$ cat config.mk
export PLATFORM = asap7
export DESIGN_NAME = imem_program_loader_flat
export DESIGN_NICKNAME = d
export VERILOG_FILES = /design/src/rtl/riscv_loader_pkg.sv /design/src/rtl/imem_program_loader_if.sv /design/src/rtl/loader_word_assembler.sv /design/src/rtl/imem_program_loader.sv /design/src/flat_wrapper.sv
export SDC_FILE = /design/constraint.sdc
export NUM_CORES = 1
export LEC_CHECK = 0
export BUFFER_PORTS_ARGS = -buffer_cell BUFx3_ASAP7_75t_R
export CORE_MARGIN = 2
export CORE_UTILIZATION = 38
export CORNER = TC
export DETAILED_ROUTE_END_ITERATION = 10
export GPL_ROUTABILITY_DRIVEN = 0
export GPL_TIMING_DRIVEN = 1
export PLACE_DENSITY = 0.65
export SYNTH_ARGS = -nofsm -noshare
export SYNTH_HDL_FRONTEND = slang
export SYNTH_HIERARCHICAL = 1
export SYNTH_MINIMUM_KEEP_SIZE = 0
export SYNTH_SLANG_ARGS = --single-unit
$ cat constraint.sdc
# times in ps, capacitances in fF
create_clock -name clk -period 640 [get_ports clk]
set_input_delay 32 -clock clk [delete_from_list [all_inputs] [get_ports clk]]
set_output_delay 32 -clock clk [all_outputs]
set_load 1 [all_outputs]
$ cat src/rtl/riscv_loader_pkg.sv
// riscv_loader_pkg: shared types and frame constants for the imem program loader
package riscv_loader_pkg;
    localparam int DEF_MAX_WORDS = 256;
    localparam int DEF_CNT_W     = 16;
    localparam int HDR_BYTES     = 2;
    localparam int WORD_BYTES    = 4;
    localparam int CSUM_BYTES    = 1;
    typedef enum logic [2:0] {HDR_LO, HDR_HI, DATA, CSUM, DONE, ERROR} loader_state_t;
    function automatic logic hdr_ok(input logic [DEF_CNT_W-1:0] n, input logic [DEF_CNT_W-1:0] max_words);
        return n != '0 && n <= max_words;
    endfunction
endpackage

$ cat src/rtl/imem_program_loader_if.sv
// imem_program_loader_if: host byte stream in, imem write port out
interface imem_program_loader_if;
    logic        byte_valid;
    logic [7:0]  byte_data;
    logic        byte_ready;
    logic [31:0] Imem_write_instr;
    logic        Imem_write_en;
    logic [7:0]  imem_wr_addr;
    modport master (output byte_valid, byte_data, input byte_ready, Imem_write_instr, Imem_write_en, imem_wr_addr);
    modport slave  (input byte_valid, byte_data, output byte_ready, Imem_write_instr, Imem_write_en, imem_wr_addr);
endinterface

$ cat src/rtl/loader_word_assembler.sv
// loader_word_assembler: little-endian byte-to-word packing with running XOR checksum
module loader_word_assembler (
    input  logic        clk,
    input  logic        reset,
    input  logic        clear,
    input  logic        en,
    input  logic [7:0]  byte_data,
    output logic [31:0] word,
    output logic        word_done,
    output logic [7:0]  csum
);
    logic [1:0]  byte_idx;
    logic [31:0] word_q;
    always_ff @(posedge clk) begin
        if (!reset || clear) begin
            byte_idx <= '0;
            word_q   <= '0;
            csum     <= '0;
        end else if (en) begin
            byte_idx                         <= byte_idx + 2'd1;
            word_q[{byte_idx, 3'b000} +: 8]  <= byte_data;
            csum                             <= csum ^ byte_data;
        end
    end
    // The final byte is merged combinationally so the word is ready on its own handshake
    assign word      = {byte_data, word_q[23:0]};
    assign word_done = en && byte_idx == 2'd3;
endmodule

$ cat src/rtl/imem_program_loader.sv
// imem_program_loader: framed byte stream to sequential imem writes, releases the core on a good checksum
module imem_program_loader
    import riscv_loader_pkg::*;
#(
    parameter int MAX_WORDS = DEF_MAX_WORDS,
    parameter int CNT_W     = DEF_CNT_W
) (
    input  logic                  clk,
    input  logic                  reset,
    imem_program_loader_if.slave  bus,
    output logic [CNT_W-1:0]      words_loaded,
    output logic                  start,
    output logic                  load_error
);
    loader_state_t     state, state_nxt;
    logic              xfer, word_done, last_word;
    logic [7:0]        n_lo, csum;
    logic [31:0]       word;
    logic [CNT_W-1:0]  n, n_hdr;

    assign xfer      = bus.byte_valid && bus.byte_ready;
    assign n_hdr     = CNT_W'({bus.byte_data, n_lo});
    assign last_word = words_loaded == n - CNT_W'(1);

    loader_word_assembler u_asm (
        .clk       (clk),
        .reset     (reset),
        .clear     (state == HDR_HI && xfer),
        .en        (state == DATA && xfer),
        .byte_data (bus.byte_data),
        .word      (word),
        .word_done (word_done),
        .csum      (csum)
    );

    always_ff @(posedge clk) begin
        if (!reset) state <= HDR_LO;
        else        state <= state_nxt;
    end

    always_comb begin
        state_nxt = state;
        case (state)
            HDR_LO:  state_nxt = xfer ? HDR_HI : state;
            HDR_HI:  state_nxt = !xfer ? state : hdr_ok(n_hdr, CNT_W'(MAX_WORDS)) ? DATA : ERROR;
            DATA:    state_nxt = (word_done && last_word) ? CSUM : state;
            CSUM:    state_nxt = !xfer ? state : (bus.byte_data == csum) ? DONE : ERROR;
            default: state_nxt = state;
        endcase
    end

    // Ready is gated by reset so nothing is accepted while reset is held
    always_comb begin
        bus.byte_ready = reset && (state inside {HDR_LO, HDR_HI, DATA, CSUM});
        start          = state == DONE;
        load_error     = state == ERROR;
    end

    always_ff @(posedge clk) begin
        if (!reset) begin
            n_lo                 <= '0;
            n                    <= '0;
            bus.Imem_write_instr <= '0;
            bus.Imem_write_en    <= 1'b0;
            bus.imem_wr_addr     <= '0;
            words_loaded         <= '0;
        end else begin
            if (state == HDR_LO && xfer) n_lo <= bus.byte_data;
            if (state == HDR_HI && xfer) n <= n_hdr;
            bus.Imem_write_en <= word_done;
            if (word_done) begin
                bus.Imem_write_instr <= word;
                bus.imem_wr_addr     <= words_loaded[7:0];
            end
            if (bus.Imem_write_en) words_loaded <= words_loaded + CNT_W'(1);
        end
    end
endmodule

$ cat src/flat_wrapper.sv
// flat-port wrapper written by rule: the top's interface ports become plain ports
module imem_program_loader_flat import riscv_loader_pkg::*;
#(
    parameter int MAX_WORDS = DEF_MAX_WORDS,
    parameter int CNT_W     = DEF_CNT_W
)
  (clk, reset, words_loaded, start, load_error, bus_byte_valid, bus_byte_data, bus_byte_ready, bus_Imem_write_instr, bus_Imem_write_en, bus_imem_wr_addr);
  imem_program_loader_if bus_i ();
  input  logic clk;
  input  logic reset;
  output logic [CNT_W-1:0] words_loaded;
  output logic start;
  output logic load_error;
  input wire logic [$bits(bus_i.byte_valid)-1:0] bus_byte_valid;
  input wire logic [$bits(bus_i.byte_data)-1:0] bus_byte_data;
  output wire logic [$bits(bus_i.byte_ready)-1:0] bus_byte_ready;
  output wire logic [$bits(bus_i.Imem_write_instr)-1:0] bus_Imem_write_instr;
  output wire logic [$bits(bus_i.Imem_write_en)-1:0] bus_Imem_write_en;
  output wire logic [$bits(bus_i.imem_wr_addr)-1:0] bus_imem_wr_addr;
  assign bus_i.byte_valid = bus_byte_valid;
  assign bus_i.byte_data = bus_byte_data;
  assign bus_byte_ready = bus_i.byte_ready;
  assign bus_Imem_write_instr = bus_i.Imem_write_instr;
  assign bus_Imem_write_en = bus_i.Imem_write_en;
  assign bus_imem_wr_addr = bus_i.imem_wr_addr;
  imem_program_loader #(.MAX_WORDS(MAX_WORDS), .CNT_W(CNT_W)) u_core (.clk(clk), .reset(reset), .bus(bus_i), .words_loaded(words_loaded), .start(start), .load_error(load_error));
endmodule
$ cat asap7_excerpts/config.mk
# From asap7/config.mk (excerpt)
# The design's config.mk overrides what is set with ?=.
export DONT_USE_CELLS          = *x1p*_ASAP7* *xp*_ASAP7*
export DONT_USE_CELLS          += SDF* ICG*
export PLACE_DENSITY ?= 0.60
export MIN_ROUTING_LAYER       ?= M2
export MIN_CLK_ROUTING_LAYER   ?= M4
export MAX_ROUTING_LAYER       ?= M7
$ cat asap7_excerpts/tech.lef
# From asap7/lef/asap7_tech_1x_201209.lef (excerpt)
LAYER M1
  TYPE ROUTING ;
  DIRECTION VERTICAL ;
  PITCH 0.036 ;
  WIDTH 0.018 ;
END M1
LAYER M2
  TYPE ROUTING ;
  DIRECTION HORIZONTAL ;
  WIDTH 0.018 ;
  PITCH 0.045 0.036 ;
END M2
LAYER M3
  TYPE ROUTING ;
  DIRECTION VERTICAL ;
  PITCH 0.036 ;
  WIDTH 0.018 ;
END M3
LAYER M4
  TYPE ROUTING ;
  DIRECTION HORIZONTAL ;
  PITCH 0.048 ;
  WIDTH 0.024 ;
END M4
LAYER M5
  TYPE ROUTING ;
  DIRECTION VERTICAL ;
  PITCH 0.048 ;
  WIDTH 0.024 ;
END M5
LAYER M6
  TYPE ROUTING ;
  DIRECTION HORIZONTAL ;
  PITCH 0.064 ;
  WIDTH 0.032 ;
END M6
LAYER M7
  TYPE ROUTING ;
  DIRECTION VERTICAL ;
  PITCH 0.064 ;
  WIDTH 0.032 ;
  TYPE ROUTING ;
  DIRECTION VERTICAL ;
END M7
# From asap7/lef/asap7sc7p5t_28_R_1x_220121a.lef (excerpt)
SITE asap7sc7p5t
  CLASS CORE ;
  SIZE 0.054 BY 0.270 ;
END asap7sc7p5t
$ cat asap7_excerpts/setRC.tcl
# From asap7/setRC.tcl (excerpt)
# Resistance in kohm and capacitance in fF, per um of wire. Final timing uses extracted values instead.
set_layer_rc -layer M2 -resistance 4.62311E-02 -capacitance 1.84542E-01
set_layer_rc -layer M3 -resistance 3.63251E-02 -capacitance 1.53955E-01
set_layer_rc -layer M4 -resistance 2.03083E-02 -capacitance 1.89434E-01
set_layer_rc -layer M5 -resistance 1.93005E-02 -capacitance 1.71593E-01
set_layer_rc -layer M6 -resistance 1.18619E-02 -capacitance 1.76146E-01
set_layer_rc -layer M7 -resistance 1.25311E-02 -capacitance 1.47030E-01
set_wire_rc -signal -resistance 3.23151E-02 -capacitance 1.73323E-01
set_wire_rc -clock -resistance 5.13971E-02 -capacitance 1.44549E-01
$ cat asap7_excerpts/cells.lib
/* Parts of the Liberty data used for synthesis and timing (excerpt, values as in the source).
   Cells: for some kinds of gate, the type with the most total area after synthesis of the first
   run. Some cells of the worst setup path after layout of the first run are included. Delay tables
   are given for some arcs of that path. All files have the units and conditions of the first.
   Everything else is left out. */
/* asap7/lib/NLDM/asap7sc7p5t_INVBUF_RVT_TT_nldm_220122.lib.gz */
library (asap7sc7p5t_INVBUF_RVT_TT_nldm_211120) {
  delay_model : table_lookup;
  capacitive_load_unit (1,ff);
  leakage_power_unit : "1pW";
  time_unit : "1ps";
  voltage_unit : "1V";
  nom_temperature : 25;
  nom_voltage : 0.7;
  operating_conditions (PVT_0P7V_25C) {
    process : 1;
    temperature : 25;
    voltage : 0.7;
  }
  lu_table_template (delay_template_7x7_x1) {
    variable_1 : input_net_transition;
    variable_2 : total_output_net_capacitance;
  }
  cell (INVx1_ASAP7_75t_R) {
    area : 0.04374;
    leakage_power () {
      value : 51.1588;
    }
    pin (Y) {
      direction : output;
      function : "!A";
      max_capacitance : 46.08;
    }
    pin (A) {
      direction : input;
      capacitance : 0.619928;
    }
  }
  cell (INVx2_ASAP7_75t_R) {
    area : 0.05832;
    pin (Y) {
      direction : output;
      function : "!A";
      max_capacitance : 92.16;
      timing () {
        related_pin : "A";
        timing_sense : negative_unate;
        timing_type : combinational;
        cell_rise (delay_template_7x7_x1) {
          index_1 ("5, 10, 20, 40, 80, 160, 320");
          index_2 ("1.44, 2.88, 5.76, 11.52, 23.04, 46.08, 92.16");
          values ( \
            "6.49347, 9.41474, 15.2047, 26.5584, 49.3146, 94.8683, 185.85", \
            "8.27935, 11.1874, 16.9408, 28.3718, 51.0889, 96.5722, 187.521", \
            "11.0707, 14.8192, 20.7805, 32.1129, 54.7735, 100.292, 191.147", \
            "14.8689, 20.0835, 27.8112, 39.6002, 62.1793, 107.58, 198.812", \
            "20.0249, 27.2426, 38.1003, 53.869, 77.4781, 122.866, 213.88", \
            "27.0267, 36.9854, 52.263, 74.0819, 105.708, 153.744, 243.782", \
            "36.7686, 50.5268, 71.2707, 101.886, 145.512, 209.626, 305.512" \
          );
        }
      }
    }
    pin (A) {
      direction : input;
      capacitance : 1.19281;
    }
  }
}
/* asap7/lib/NLDM/asap7sc7p5t_OA_RVT_TT_nldm_211120.lib.gz */
library (asap7sc7p5t_OA_RVT_TT_nldm_211120) {
  lu_table_template (delay_template_7x7_x1) {
    variable_1 : input_net_transition;
    variable_2 : total_output_net_capacitance;
  }
  cell (OA211x2_ASAP7_75t_R) {
    area : 0.11664;
    leakage_power () {
      value : 158.446;
    }
    pin (Y) {
      direction : output;
      function : "(A1 * B * C) + (A2 * B * C)";
      max_capacitance : 92.16;
      timing () {
        related_pin : "A1";
        timing_sense : positive_unate;
        timing_type : combinational;
        cell_rise (delay_template_7x7_x1) {
          index_1 ("5, 10, 20, 40, 80, 160, 320");
          index_2 ("1.44, 2.88, 5.76, 11.52, 23.04, 46.08, 92.16");
          values ( \
            "26.0492, 30.1948, 37.1163, 49.3414, 72.4842, 118.121, 209.116", \
            "27.4444, 31.5952, 38.5085, 50.7298, 73.8825, 119.529, 210.524", \
            "30.5091, 34.6449, 41.5378, 53.7815, 76.9395, 122.585, 213.587", \
            "36.2462, 40.3988, 47.3054, 59.5607, 82.7075, 128.369, 219.378", \
            "44.6327, 48.8613, 55.8159, 68.2865, 91.5128, 137.177, 228.186", \
            "55.7245, 60.074, 67.189, 79.3784, 102.921, 148.786, 239.724", \
            "69.3454, 74.2282, 81.7586, 94.1657, 117.352, 162.999, 254.447" \
          );
        }
      }
    }
    pin (A1) {
      direction : input;
      capacitance : 0.488092;
    }
    pin (A2) {
      direction : input;
      capacitance : 0.516908;
    }
    pin (B) {
      direction : input;
      capacitance : 0.393812;
    }
    pin (C) {
      direction : input;
      capacitance : 0.404454;
    }
  }
}
/* asap7/lib/NLDM/asap7sc7p5t_SEQ_RVT_TT_nldm_220123.lib */
library (asap7sc7p5t_SEQ_RVT_TT_nldm_220123) {
  cell (DFFHQNx1_ASAP7_75t_R) {
    area : 0.2916;
    leakage_power () {
      value : 229.737;
    }
    pin (QN) {
      direction : output;
      function : "IQN";
      max_capacitance : 46.08;
    }
    pin (CLK) {
      direction : input;
      capacitance : 0.474736;
    }
    pin (D) {
      direction : input;
      capacitance : 0.558822;
    }
    ff (IQN,IQNN) {
      clocked_on : "CLK";
      next_state : "!D";
    }
  }
}
/* asap7/lib/NLDM/asap7sc7p5t_SIMPLE_RVT_TT_nldm_211120.lib.gz */
library (asap7sc7p5t_SIMPLE_RVT_TT_nldm_211120) {
  cell (NAND2x1_ASAP7_75t_R) {
    area : 0.08748;
    leakage_power () {
      value : 91.2355;
    }
    pin (Y) {
      direction : output;
      function : "(!A) + (!B)";
      max_capacitance : 46.08;
    }
    pin (A) {
      direction : input;
      capacitance : 0.990183;
    }
    pin (B) {
      direction : input;
      capacitance : 0.990331;
    }
  }
}
# Cells and area after synthesis of the first run, for the excerpt's cell types
[synth_cells_by_type] cell_type="DFFHQNx1" count=118 total_area_um2=34.409
[synth_cells_by_type] cell_type="OA211x2" count=66 total_area_um2=7.698
[synth_cells_by_type] cell_type="NAND2x1" count=80 total_area_um2=6.998
[synth_cells_by_type] cell_type="INVx1" count=148 total_area_um2=6.474
[synth_cells_by_type] cell_type="INVx2" count=1 total_area_um2=0.058
[synth_cells_by_type] cell_type="other types (29)" count=287 total_area_um2=30.399
[synth_cells_by_type] cell_type="all cells" count=700 total_area_um2=86.037

# Slew, load and delay along the final worst setup path of the first run
# With extracted wires. A load is pins plus wire; the timer also models wire resistance, so a delay can differ from the table's value at that load.
[layout_path_start] kind="register to register" launch_clk_at_ps=81.7
[layout_arcs] cell_type="DFFHQNx1" pins="CLK->QN" edge_in_out="rise->fall" wire_delay_in_ps=0.0 input_slew_ps=14.0 fanout=6 load_cap_fF=3.93 arc_delay_ps=66.4
[layout_arcs] cell_type="INVx1" pins="A->Y" edge_in_out="fall->rise" wire_delay_in_ps=0.1 input_slew_ps=42.9 fanout=5 load_cap_fF=3.19 arc_delay_ps=30.2
[layout_arcs] cell_type="AND5x1" pins="C->Y" edge_in_out="rise->rise" wire_delay_in_ps=0.1 input_slew_ps=37.4 fanout=2 load_cap_fF=1.86 arc_delay_ps=49.3
[layout_arcs] cell_type="INVx2" pins="A->Y" edge_in_out="rise->fall" wire_delay_in_ps=0.1 input_slew_ps=26.7 fanout=17 load_cap_fF=14.92 arc_delay_ps=33.2
[layout_arcs] cell_type="OR3x1" pins="A->Y" edge_in_out="fall->fall" wire_delay_in_ps=1.0 input_slew_ps=59.1 fanout=2 load_cap_fF=1.87 arc_delay_ps=44.5
[layout_arcs] cell_type="INVx2" pins="A->Y" edge_in_out="fall->rise" wire_delay_in_ps=0.1 input_slew_ps=22.4 fanout=2 load_cap_fF=1.39 arc_delay_ps=11.4
[layout_arcs] cell_type="BUFx3" pins="A->Y" edge_in_out="rise->rise" wire_delay_in_ps=0.1 input_slew_ps=12.2 fanout=81 load_cap_fF=68.45 arc_delay_ps=86.0
[layout_arcs] cell_type="OA211x2" pins="A1->Y" edge_in_out="rise->rise" wire_delay_in_ps=40.8 input_slew_ps=258.4 fanout=1 load_cap_fF=0.68 arc_delay_ps=61.6
[layout_path_end] t_arrival_ps=506.6 required_time_ps=707.4 setup_slack_ps=200.9

==> reports/metrics.yaml, run 1 <==
worst_hold_path:
  min_from: "reset"
  hp-class: "in -> reg"
  min_to: "u_core/state[0]$_SDFFE_PN0P_"
  min_path_cells: 3
global_route:
  grt_pass1_wl_um: 2690
  grt_start_max_net_pins: 82
  grtUsageTotal_pct: 5.68
  grt_pass1_vias: 5291
  grt_overflow: 0
sta:
  fin_skew_ps: 6.21
  maxSlewHeadroom_pct: 19.1
  rsz0062_at_grt: "false"
  setup_viol: 0
  fin_ws_ps: 201
  drv_slew: 0
  clock.fmax_ghz: 2.28
  min_period_over_period_pct: 68.6
  min_period_ps: 439
  worstMarginPinSlew_ps: 259
  hold_viol: 0
  finalSetupTns_ps: 0
clocking:
  cts_inserted_buffers: 17
  cts_htree_levels: 4
  clock_latency_ps: 84
  clk_pin_slew_ps: 14
  clock_sinks: 118
  cts_tree: "done"
  cts_hold_buffers: 10
  root_buffer: "BUFx4"
  post_cts_resized: 0
  cts_buffer_depth: 2
  cts_setup_buffers: 0
routing:
  vias: 5842
  drt-pass1-iter-count: 4
  routedWlPerCell_um: 1.92
  drc: 0
  drtIter0Drc: 174
  antenna_left: 0
  viasPerCell: 6.66
  wl_um: 1680
layout:
  drive_gt1_share_pct: 36.9
  multi_input_area_um2: 41.2
  antenna_cells: 0
  seq_area_um2: 34.4
  final_cell_count_no_fill: 877
  fin_nets: 767
  num-fill-cells: 1164
  synthToLayoutAreaGrowth_pct: 13.9
  fin_area_um2: 98.0
critical_path:
  crit_type: "reg -> reg"
  r2r_slack_ps: 201
  worstReg2RegEnd: "u_core/bus.imem_wr_addr[6]$_SDFFE_PN0P_"
  cp-end-kind: "register"
  cp_data_arrival_time_ps: 507
  r2r-start: "u_core/state[1]$_SDFFE_PN0P_"
  startpoint_type: "register"
  reg2reg_depth: 7
  critPathMaxFanout: 81
  required_ps: 707
pwr:
  power.total_mw: 0.530
  ir_drop_uv: 1930
  leakage_nw: 102
  power_density_nw_per_um2: 5410
placement:
  placed_area_um2: 91.9
  port_buffers: 70
  dp_hpwl_um: 1130
  place_inst: 837
  dp_slack_ps: 213
synth:
  synth_warnings: 34
  netlist_area_um2: 86.0
  ys_async_sr_fraction_pct: 0
  syn_avg_cell_area_um2: 0.123
  ys_ff_latch: 118
  yosysSeqAreaShare_pct: 40.0
  synth_cells: 700
  ys.flop_type: "DFFHQNx1"
  mappedNetlistNets: 711
  synth_cell_types: 34
die:
  dieArea_um2: 363
  initial_utilization_pct: 38.7
  row_count: 55
  ios: 71
  core_area_um2: 222
  dieHeight_um: 19.0
  die_x_um: 19.0
outcome:
  status: "completed"
job:
  max_cap_violations: 0
-- cells in the final DEF, fill, tap and decap left out, types with 13 or more instances in the layout --
cell type | Yosys | final
XOR2x2 | 19 | 19
AO21x1 | 13 | 13
NOR2x1 | 13 | 13
NAND2x1 | 80 | 80
OA211x2 | 66 | 66
AND4x1 | 19 | 19
DFFHQNx1 | 118 | 118
INVx1 | 148 | 147
AND3x1 | 45 | 45
AND2x2 | 15 | 15
BUFx3 | 3 | 73
OA21x2 | 36 | 36
BUFx10 | 0 | 19
OR3x1 | 16 | 16
-- worst max-delay path by stage --
stage                            startpoint                                            to  slack, ps  cells past startpoint
3_5_place_dp   u_core/state[1]$_SDFFE_PN0P_   u_core/bus.Imem_write_instr[1]$_SDFFE_PN0P_        213                      7
5_1_grt        u_core/state[1]$_SDFFE_PN0P_       u_core/bus.imem_wr_addr[6]$_SDFFE_PN0P_        188                      7
6_report       u_core/state[1]$_SDFFE_PN0P_       u_core/bus.imem_wr_addr[6]$_SDFFE_PN0P_        201                      7
3_3_place_gp   u_core/state[1]$_SDFFE_PN0P_       u_core/bus.imem_wr_addr[5]$_SDFFE_PN0P_        217                      7
2_1_floorplan  u_core/state[1]$_SDFFE_PN0P_                  u_core/state[0]$_SDFFE_PN0P_        216                     11
4_1_cts        u_core/state[1]$_SDFFE_PN0P_  u_core/bus.Imem_write_instr[28]$_SDFFE_PN0P_        215                      7
-- cell families after synthesis --
| logic type | count (synthesis) | synth area share, % |
|---|---|---|
| buf+inv | 197 | 12.1 |
| simple gates | 221 | 23.8 |
| xor+xnor | 30 | 5.61 |
| flops | 118 | 40.0 |
| compound gates | 134 | 18.5 |
-- power breakdown --
part,switching (mW),internal (mW),leakage (nW)
sequential,0.00476,0.224,25.9
clock,0.0912,0.161,7.71
combinational,0.0232,0.0254,68.0
total,0.119,0.411,102
-- layout make-up --
cell class,count,share of cell area [%]
clock buffers,26,5.10
clock inverters,4,0.327
inverters,151,6.83
multi-input cells,385,42.1
flip-flops and latches,118,35.1
well taps,110,3.27
repair buffers,83,7.26
-- flip-flops by register name, summed over array words and instances, names as in the netlist --
name and flops:
u_core/n 16, u_core/u_asm/csum 8, u_core/state 3, u_core/bus.Imem_write_en 1, u_core/words_loaded 16, u_core/u_asm/byte_idx 2, u_core/bus.imem_wr_addr 8, u_core/u_asm/word_q 24
u_core/bus.Imem_write_instr 32, u_core/n_lo 8
-- Yosys cell counts, types with 6 or more instances --
| cell type | number | area share (%) |
|---|---|---|
| OR3x1 | 16 | 1.6 |
| AO21x1 | 13 | 1.3 |
| OA31x2 | 9 | 2.3 |
| NOR2x1 | 13 | 1.3 |
| BUFx2 | 40 | 3.4 |
| OR2x2 | 6 | 0.61 |
| AND4x1 | 19 | 2.3 |
| AND2x2 | 15 | 1.5 |
| DFFHQNx1 | 118 | 40 |
| OA211x2 | 66 | 8.9 |
| OA21x2 | 36 | 4.3 |
| XNOR2x2 | 10 | 1.9 |
| AND5x1 | 9 | 1.2 |
| NAND2x1 | 80 | 8.1 |
| INVx1 | 148 | 7.5 |
| OR4x1 | 8 | 0.95 |
| AND3x1 | 45 | 4.6 |
| XOR2x2 | 19 | 3.5 |
-- through the flow --
stage	hold slack (ps)	util (%)
global placement	71.2	41.4
CTS	3.12	44.1
global route	0.790	44.1
finish	4.02	44.1
floorplan	51.4	-
detailed placement	71.1	41.4
-- layer usage --
layer / wire [µm] / vias to the layer above / global-route usage (%)
M1: - / 2399 / -
M2: 737 / 3113 / 13.6
M3: 799 / 277 / 10.8
M4: 108 / 53 / 1.90
M5: 35 / 0 / 1.45
M6: 0 / 0 / 0
M7: 0 / - / 0
-- critical path, stage by stage (launching register included) --
cell and delay [ps]:
DFFHQNx1 66, INVx1 30, AND5x1 49, INVx2 33, OR3x1 44, INVx2 11
BUFx3 86, OA211x2 62
Note: power is estimated with default switching activity, not from simulation.
==> inputs of run 2 (changes only) <==
ABC_AREA = 1   (was not set)
PLACE_DENSITY = 0.66   (was 0.65)
clock period = 390 ps   (was 640 ps; I/O delays follow)
==> run 2 against run 1 <==
Net effect: combinational power is 110% higher; first-iteration DRC count fell by 46%; core utilization rose by 1.2 points; largest cell class unchanged; synthesized area increased by 12%; via count is 9.3% higher; critical path depth increased by 2; global-route usage is 0.43 points higher; fmax is 19% higher; critical endpoint is now u_core/bus.Imem_write_instr[17]$_SDFFE_PN0P_; sequential cell count did not move; sequential power up 62%.
==> reports/metrics.yaml, run 2 <==
synth:
  ys.flop_type: "DFFHQNx1"
  synthSimpleGateAreaFrac_pct: 26.3
  mappedNetlistNets: 788
  synth_top_area_share_pct: 35.7
  yosysTopAreaCell: "DFFHQNx1"
  synth_comb_area_leader: "simple AND/OR/NAND/NOR gates"
  ys_ff_latch: 118
  synth_cell_types: 38
  synthXorXnorAreaFrac_pct: 2.17
  netlist_area_um2: 96.3
  synth-adder-area-share_pct: 0
  yosysSeqAreaShare_pct: 35.7
  synth.area.top_cells: "DFFHQNx1 (36%), OA21x2 (11%), INVx1 (6.2%)"
  ys_async_sr_fraction_pct: 0
  synth_compound_area_share_pct: 24.2
  synth_cells: 777
  synth_most_common_cell: "INVx1"
  syn_avg_cell_area_um2: 0.124
  synthTopCellsByCount: "INVx1 (137), DFFHQNx1 (118), OA21x2 (106), NAND2x1 (65)"
  synth_warnings: 34
clocking:
  cts_buffer_depth: 2
  clock_latency_ps: 84
  cts_inserted_buffers: 17
  cts_hold_buffers: 27
  cts_htree_levels: 4
  clock_sinks: 118
  post_cts_resized: 0
  root_buffer: "BUFx4"
  cts_tree: "done"
  cts_setup_buffers: 0
  clk_pin_slew_ps: 16
global_route:
  grtUsageTotal_pct: 6.11
  grt_pass1_vias: 5907
  grt_pass1_wl_um: 3080
  grt_start_max_net_pins: 73
  grt_overflow: 0
layout:
  antenna_cells: 0
  layout_common_cells: "INVx1 (135), DFFHQNx1 (117), OA21x2 (106)"
  post-route-util_pct: 45.4
  layout_commonest_cell: "INVx1"
  num-fill-cells: 1243
  top_register: "u_core/bus.Imem_write_instr"
  fin_nets: 873
  synthToLayoutAreaGrowth_pct: 16.7
  largest_reg_flops: 32
  drive_gt1_share_pct: 39.9
  reg_top3: "u_core/bus.Imem_write_instr: 32 flops, u_core/u_asm/word_q: 24 flops"
sta:
  maxSlewHeadroom_pct: 23.9
  min_period_over_period_pct: 94.9
  rsz0062_at_grt: "false"
  clock.fmax_ghz: 2.70
  drv_slew: 0
  min_period_ps: 370
  fin_skew_ps: 5.18
  finalSetupTns_ps: 0
  hold_viol: 0
  setup_viol: 0
  worstMarginPinSlew_ps: 243
die:
  initial_utilization_pct: 38.9
  row_count: 58
  die_x_um: 19.9
  dieArea_um2: 397
  ios: 71
  core_area_um2: 248
  dieHeight_um: 19.9
critical_path:
  cp_data_arrival_time_ps: 440
  critPathMaxFanout: 43
  reg2reg_depth: 9
  required_ps: 460
  cp-end-kind: "register"
  crit_type: "reg -> reg"
  worstReg2RegEnd: "u_core/bus.Imem_write_instr[17]$_SDFFE_PN0P_"
  r2r-start: "u_core/state[2]$_SDFFE_PN0P_"
  startpoint_type: "register"
  r2r_slack_ps: 20
worst_hold_path:
  min_to: "u_core/u_asm/csum[4]$_SDFFE_PP0P_"
  min_path_cells: 5
  hp-class: "in -> reg"
  min_from: "bus_byte_data[4]"
routing:
  vias: 6387
  wl_um: 1960
  antenna_left: 0
  drc: 0
  drtIter0Drc: 94
  drt-pass1-iter-count: 3
  viasPerCell: 6.45
  routedWlPerCell_um: 1.98
pwr:
  ir_drop_uv: 5080
  power_density_nw_per_um2: 8910
  leakage_nw: 116
job:
  max_cap_violations: 0
placement:
  port_buffers: 70
  dp_hpwl_um: 1380
outcome:
  status: "completed"
==> run 2: changes by cell type after synthesis, moves of 15 or more <==
| cell | previous run | this run |
|---|---|---|
| OA21x2 | 36 | 106 |
| OA211x2 | 66 | 13 |
| OAI21x1 | 3 | 45 |
| AOI21x1 | 2 | 34 |
| NOR2x1 | 13 | 45 |
| AND3x1 | 45 | 22 |
| NOR2x2 | 0 | 18 |
| NAND3x1 | 0 | 16 |
| NAND2x1 | 80 | 65 |
==> run 2: cells by family after synthesis <==
| logic type | after synthesis |
|---|---|
| xor gates and xnor gates | 13 |
| DFF | 118 |
| and+or+nand+nor | 235 |
| AOI/OAI and AO/OA | 216 |
| buffers and inverters | 195 |
==> run 2: critical path: stages, from the launching register on <==
cell and delay (ps):
DFFHQNx2 77, AND3x4 43, INVx4 11, NOR2x2 13, NAND2x2 20, NOR2x2 14
BUFx3 48, INVx1 29, BUFx6f 38, OA21x2 34
==> run 2: report_power, final <==
| part | internal (mW) | switching (mW) |
|---|---|---|
| combinational | 0.0393 | 0.0605 |
| clock | 0.357 | 0.172 |
| sequential | 0.367 | 0.00489 |
==> run 2: worst max-delay path by stage <==
stage	from	to	slack [ps]
4_1_cts	u_core/state[2]$_SDFFE_PN0P_	u_core/state[1]$_SDFFE_PN0P_	31
2_1_floorplan	u_core/state[2]$_SDFFE_PN0P_	u_core/state[1]$_SDFFE_PN0P_	-11
3_5_place_dp	u_core/state[2]$_SDFFE_PN0P_	u_core/state[1]$_SDFFE_PN0P_	29
6_report	u_core/state[2]$_SDFFE_PN0P_	u_core/bus.Imem_write_instr[17]$_SDFFE_PN0P_	20
5_1_grt	u_core/state[1]$_SDFFE_PN0P_	u_core/bus.Imem_write_instr[22]$_SDFFE_PN0P_	11
3_3_place_gp	u_core/state[2]$_SDFFE_PN0P_	u_core/bus.Imem_write_instr[22]$_SDFFE_PN0P_	33
==> run 2: area by class of cell <==
cell class                      instances  area, µm²  area share [%]
Clock buffer                           25       6.31            5.62
Clock inverter                          7      0.860           0.765
Tap cell                              116       3.38            3.01
Inverter                              149       6.94            6.17
Multi-Input combinational cell        464       51.0            45.4
Sequential cell                       118       34.4            30.6
Timing Repair Buffer                  112       9.45            8.41
==> run 2: metrics by stage <==
| stage | std cells | power, mW | hold WS (ps) | setup WS, ps | cell area [µm²] |
|---|---|---|---|---|---|
| 3_3_place_gp | 931 | 0.478 | 53.2 | 33.3 | 103 |
| 4_1_cts | 990 | 1.01 | 0.0565 | 31.1 | 112 |
| 3_5_place_dp | 931 | 0.479 | 52.6 | 29.4 | 103 |
| 5_1_grt | 991 | 1.02 | 7.50 | 10.6 | 112 |
| 6_report | 991 | 1.00 | 9.75 | 19.8 | 112 |
| 2_1_floorplan | 777 | 0.467 | 27.5 | -10.9 | 96.9 |
==> run 2: layer usage <==
metal | routed length (µm) | vias to the layer above | part of all wire, % | track usage, %
M1 | - | 2636 | - | -
M2 | 858 | 3488 | 44 | 14.2
M3 | 946 | 209 | 48 | 12.0
M4 | 107 | 54 | 5.5 | 1.90
M5 | 46 | 0 | 2.3 | 1.56
M6 | 0 | 0 | 0 | 0
M7 | 0 | - | 0 | 0
==> inputs of run 3 (changes only) <==
CORE_ASPECT_RATIO = 0.75   (was not set)
==> run 3 against run 2 <==
Net effect: global-route usage decreased by 0.13 points; hold slack got worse by 6.0 ps; final cell count decreased by 2.0%; via count increased by 0.45%; routed wire length increased by 1.2%; sequential share of layout area increased by 0.37 points; critical path type unchanged; largest power group unchanged.
==> reports/metrics.yaml, run 3 (same netlist as run 2, synthesis figures left out) <==
placement:
  port_buffers: 70
  placed_area_um2: 103
  place_inst: 914
  dp_hpwl_um: 1390
die:
  ios: 71
  die_x_um: 22.4
  dieHeight_um: 17.8
  initial_utilization_pct: 39.0
  row_count: 50
  core_area_um2: 247
  dieArea_um2: 398
routing:
  viasPerCell: 6.61
  wl_m4_um: 174
  wl_m2_um: 920
  drtIter0Drc: 80
  drt-pass1-iter-count: 3
  drc: 0
  vias: 6416
  m3_length_um: 849
  wl_um: 1980
  routedWlPerCell_um: 2.04
  antenna_left: 0
critical_path:
  cp-end-kind: "register"
  crit_path_cell_trace: "AND3x4 -> INVx4 -> NOR2x2 -> NAND2x2 -> NOR2x2 -> BUFx3 -> INVx2 -> BUFx6f -> OA21x2"
  reg2reg_depth: 9
  r2r-start: "u_core/state[2]$_SDFFE_PN0P_"
  startpoint_type: "register"
  worstReg2RegEnd: "u_core/bus.Imem_write_instr[28]$_SDFFE_PN0P_"
  cp-startpoint: "u_core/state[2]$_SDFFE_PN0P_"
  r2r_slack_ps: 27
  max_stage_delay_ps: 78
  required_ps: 460
  critPathSlowestCell: "DFFHQNx2"
  crit_type: "reg -> reg"
  critPathMaxFanout: 43
  cpMostUsedCell: "NOR2x2"
  cp_data_arrival_time_ps: 433
  crit_end: "u_core/bus.Imem_write_instr[28]$_SDFFE_PN0P_"
global_route:
  grt_pass1_vias: 5788
  grt_start_max_net_pins: 74
  grt_overflow: 0
  grt_pass1_wl_um: 3070
  grtUsageTotal_pct: 5.98
clocking:
  cts_setup_buffers: 0
  cts_htree_levels: 4
  cts_buffer_depth: 2
  clock_sinks: 118
  root_buffer: "BUFx4"
  cts_tree: "done"
  clk_pin_slew_ps: 15
  cts_inserted_buffers: 17
  clock_latency_ps: 85
layout:
  fin_nets: 869
  fin_area_um2: 111
  antenna_cells: 0
  final_cell_count_no_fill: 971
  drive_gt1_share_pct: 39.7
  reg_top3: "u_core/bus.Imem_write_instr: 32 flops, u_core/u_asm/word_q: 24 flops"
  top_register: "u_core/bus.Imem_write_instr"
  layout_commonest_cell: "INVx1"
  largest_reg_flops: 32
  synthToLayoutAreaGrowth_pct: 15.3
  layout_common_cells: "INVx1 (134), DFFHQNx1 (117), OA21x2 (106)"
sta:
  rsz0062_at_grt: "false"
  maxSlewHeadroom_pct: 4.30
  min_period_ps: 363
  drv_slew: 0
  clock.fmax_ghz: 2.76
  min_period_over_period_pct: 93.0
  hold_viol: 0
  setup_viol: 0
  fin_skew_ps: 6.95
  worstMarginPinSlew_ps: 306
pwr:
  ir_drop_uv: 2980
  power_density_nw_per_um2: 8400
  leakage_nw: 114
  power.total_mw: 0.933
worst_hold_path:
  hp-class: "in -> reg"
  min_path_cells: 5
outcome:
  status: "completed"
job:
  max_cap_violations: 0
## run 3: timing repair
action	in CTS	in global routing
gates resized for setup	0	1
hold buffers	25	0
hold endpoints to repair	44	0
setup endpoints to repair	0	28
## run 3: worst min path at each step
stage	from	endpoint	slack, ps
floorplan	bus_byte_data[0]	u_core/u_asm/word_q[0]$_SDFFE_PP0P_	28
global placement	bus_byte_data[7]	u_core/u_asm/word_q[7]$_SDFFE_PP0P_	54
detailed placement	bus_byte_data[7]	u_core/u_asm/word_q[7]$_SDFFE_PP0P_	54
CTS	bus_byte_valid	u_core/state[0]$_SDFFE_PN0P_	1
global route	bus_byte_data[7]	u_core/bus.Imem_write_instr[31]$_SDFFE_PN0P_	0.1
finish	bus_byte_valid	u_core/state[0]$_SDFFE_PN0P_	4
## run 3: stage by stage
step / setup WS [ps] / utilization (%) / hold WS [ps] / TNS, ps
after floorplan: -10.9 / - / 27.5 / -10.9
after global placement: 11.8 / 41.5 / 54.0 / 0
after detailed placement: 6.83 / 41.5 / 54.3 / 0
after CTS: 8.92 / 44.9 / 0.974 / 0
after global routing: 13.3 / 44.9 / 0.131 / 0
final: 27.3 / 44.9 / 3.71 / 0
## run 3: cell type report
cell class	instances	area (µm²)
Fill cell	1203	136
Multi-Input combinational cell	464	51.0
Clock buffer	21	4.80
Inverter	149	6.95
Clock inverter	11	1.81
Tap cell	100	2.92
Sequential cell	118	34.4
Timing Repair Buffer	108	9.14
## run 3: worst max-delay path, delay by kind of cell, from the launching register on
family	cells	cell delay (ps)
buf+inv	4	131
simple gates	4	90
flops	1	78
compound gates	1	33
## run 3: per-layer routing
layer | global-route usage [%] | part of all wire, %
M6 | 0 | 0
M2 | 15.4 | 46
M3 | 10.3 | 43
M4 | 2.23 | 8.8
M7 | 0 | 0
M5 | 1.32 | 2.0
## run 3: power breakdown
group / internal (mW) / switching [mW]
registers: 0.367 / 0.00509
clock network: 0.279 / 0.182
logic: 0.0389 / 0.0609
total: 0.684 / 0.248
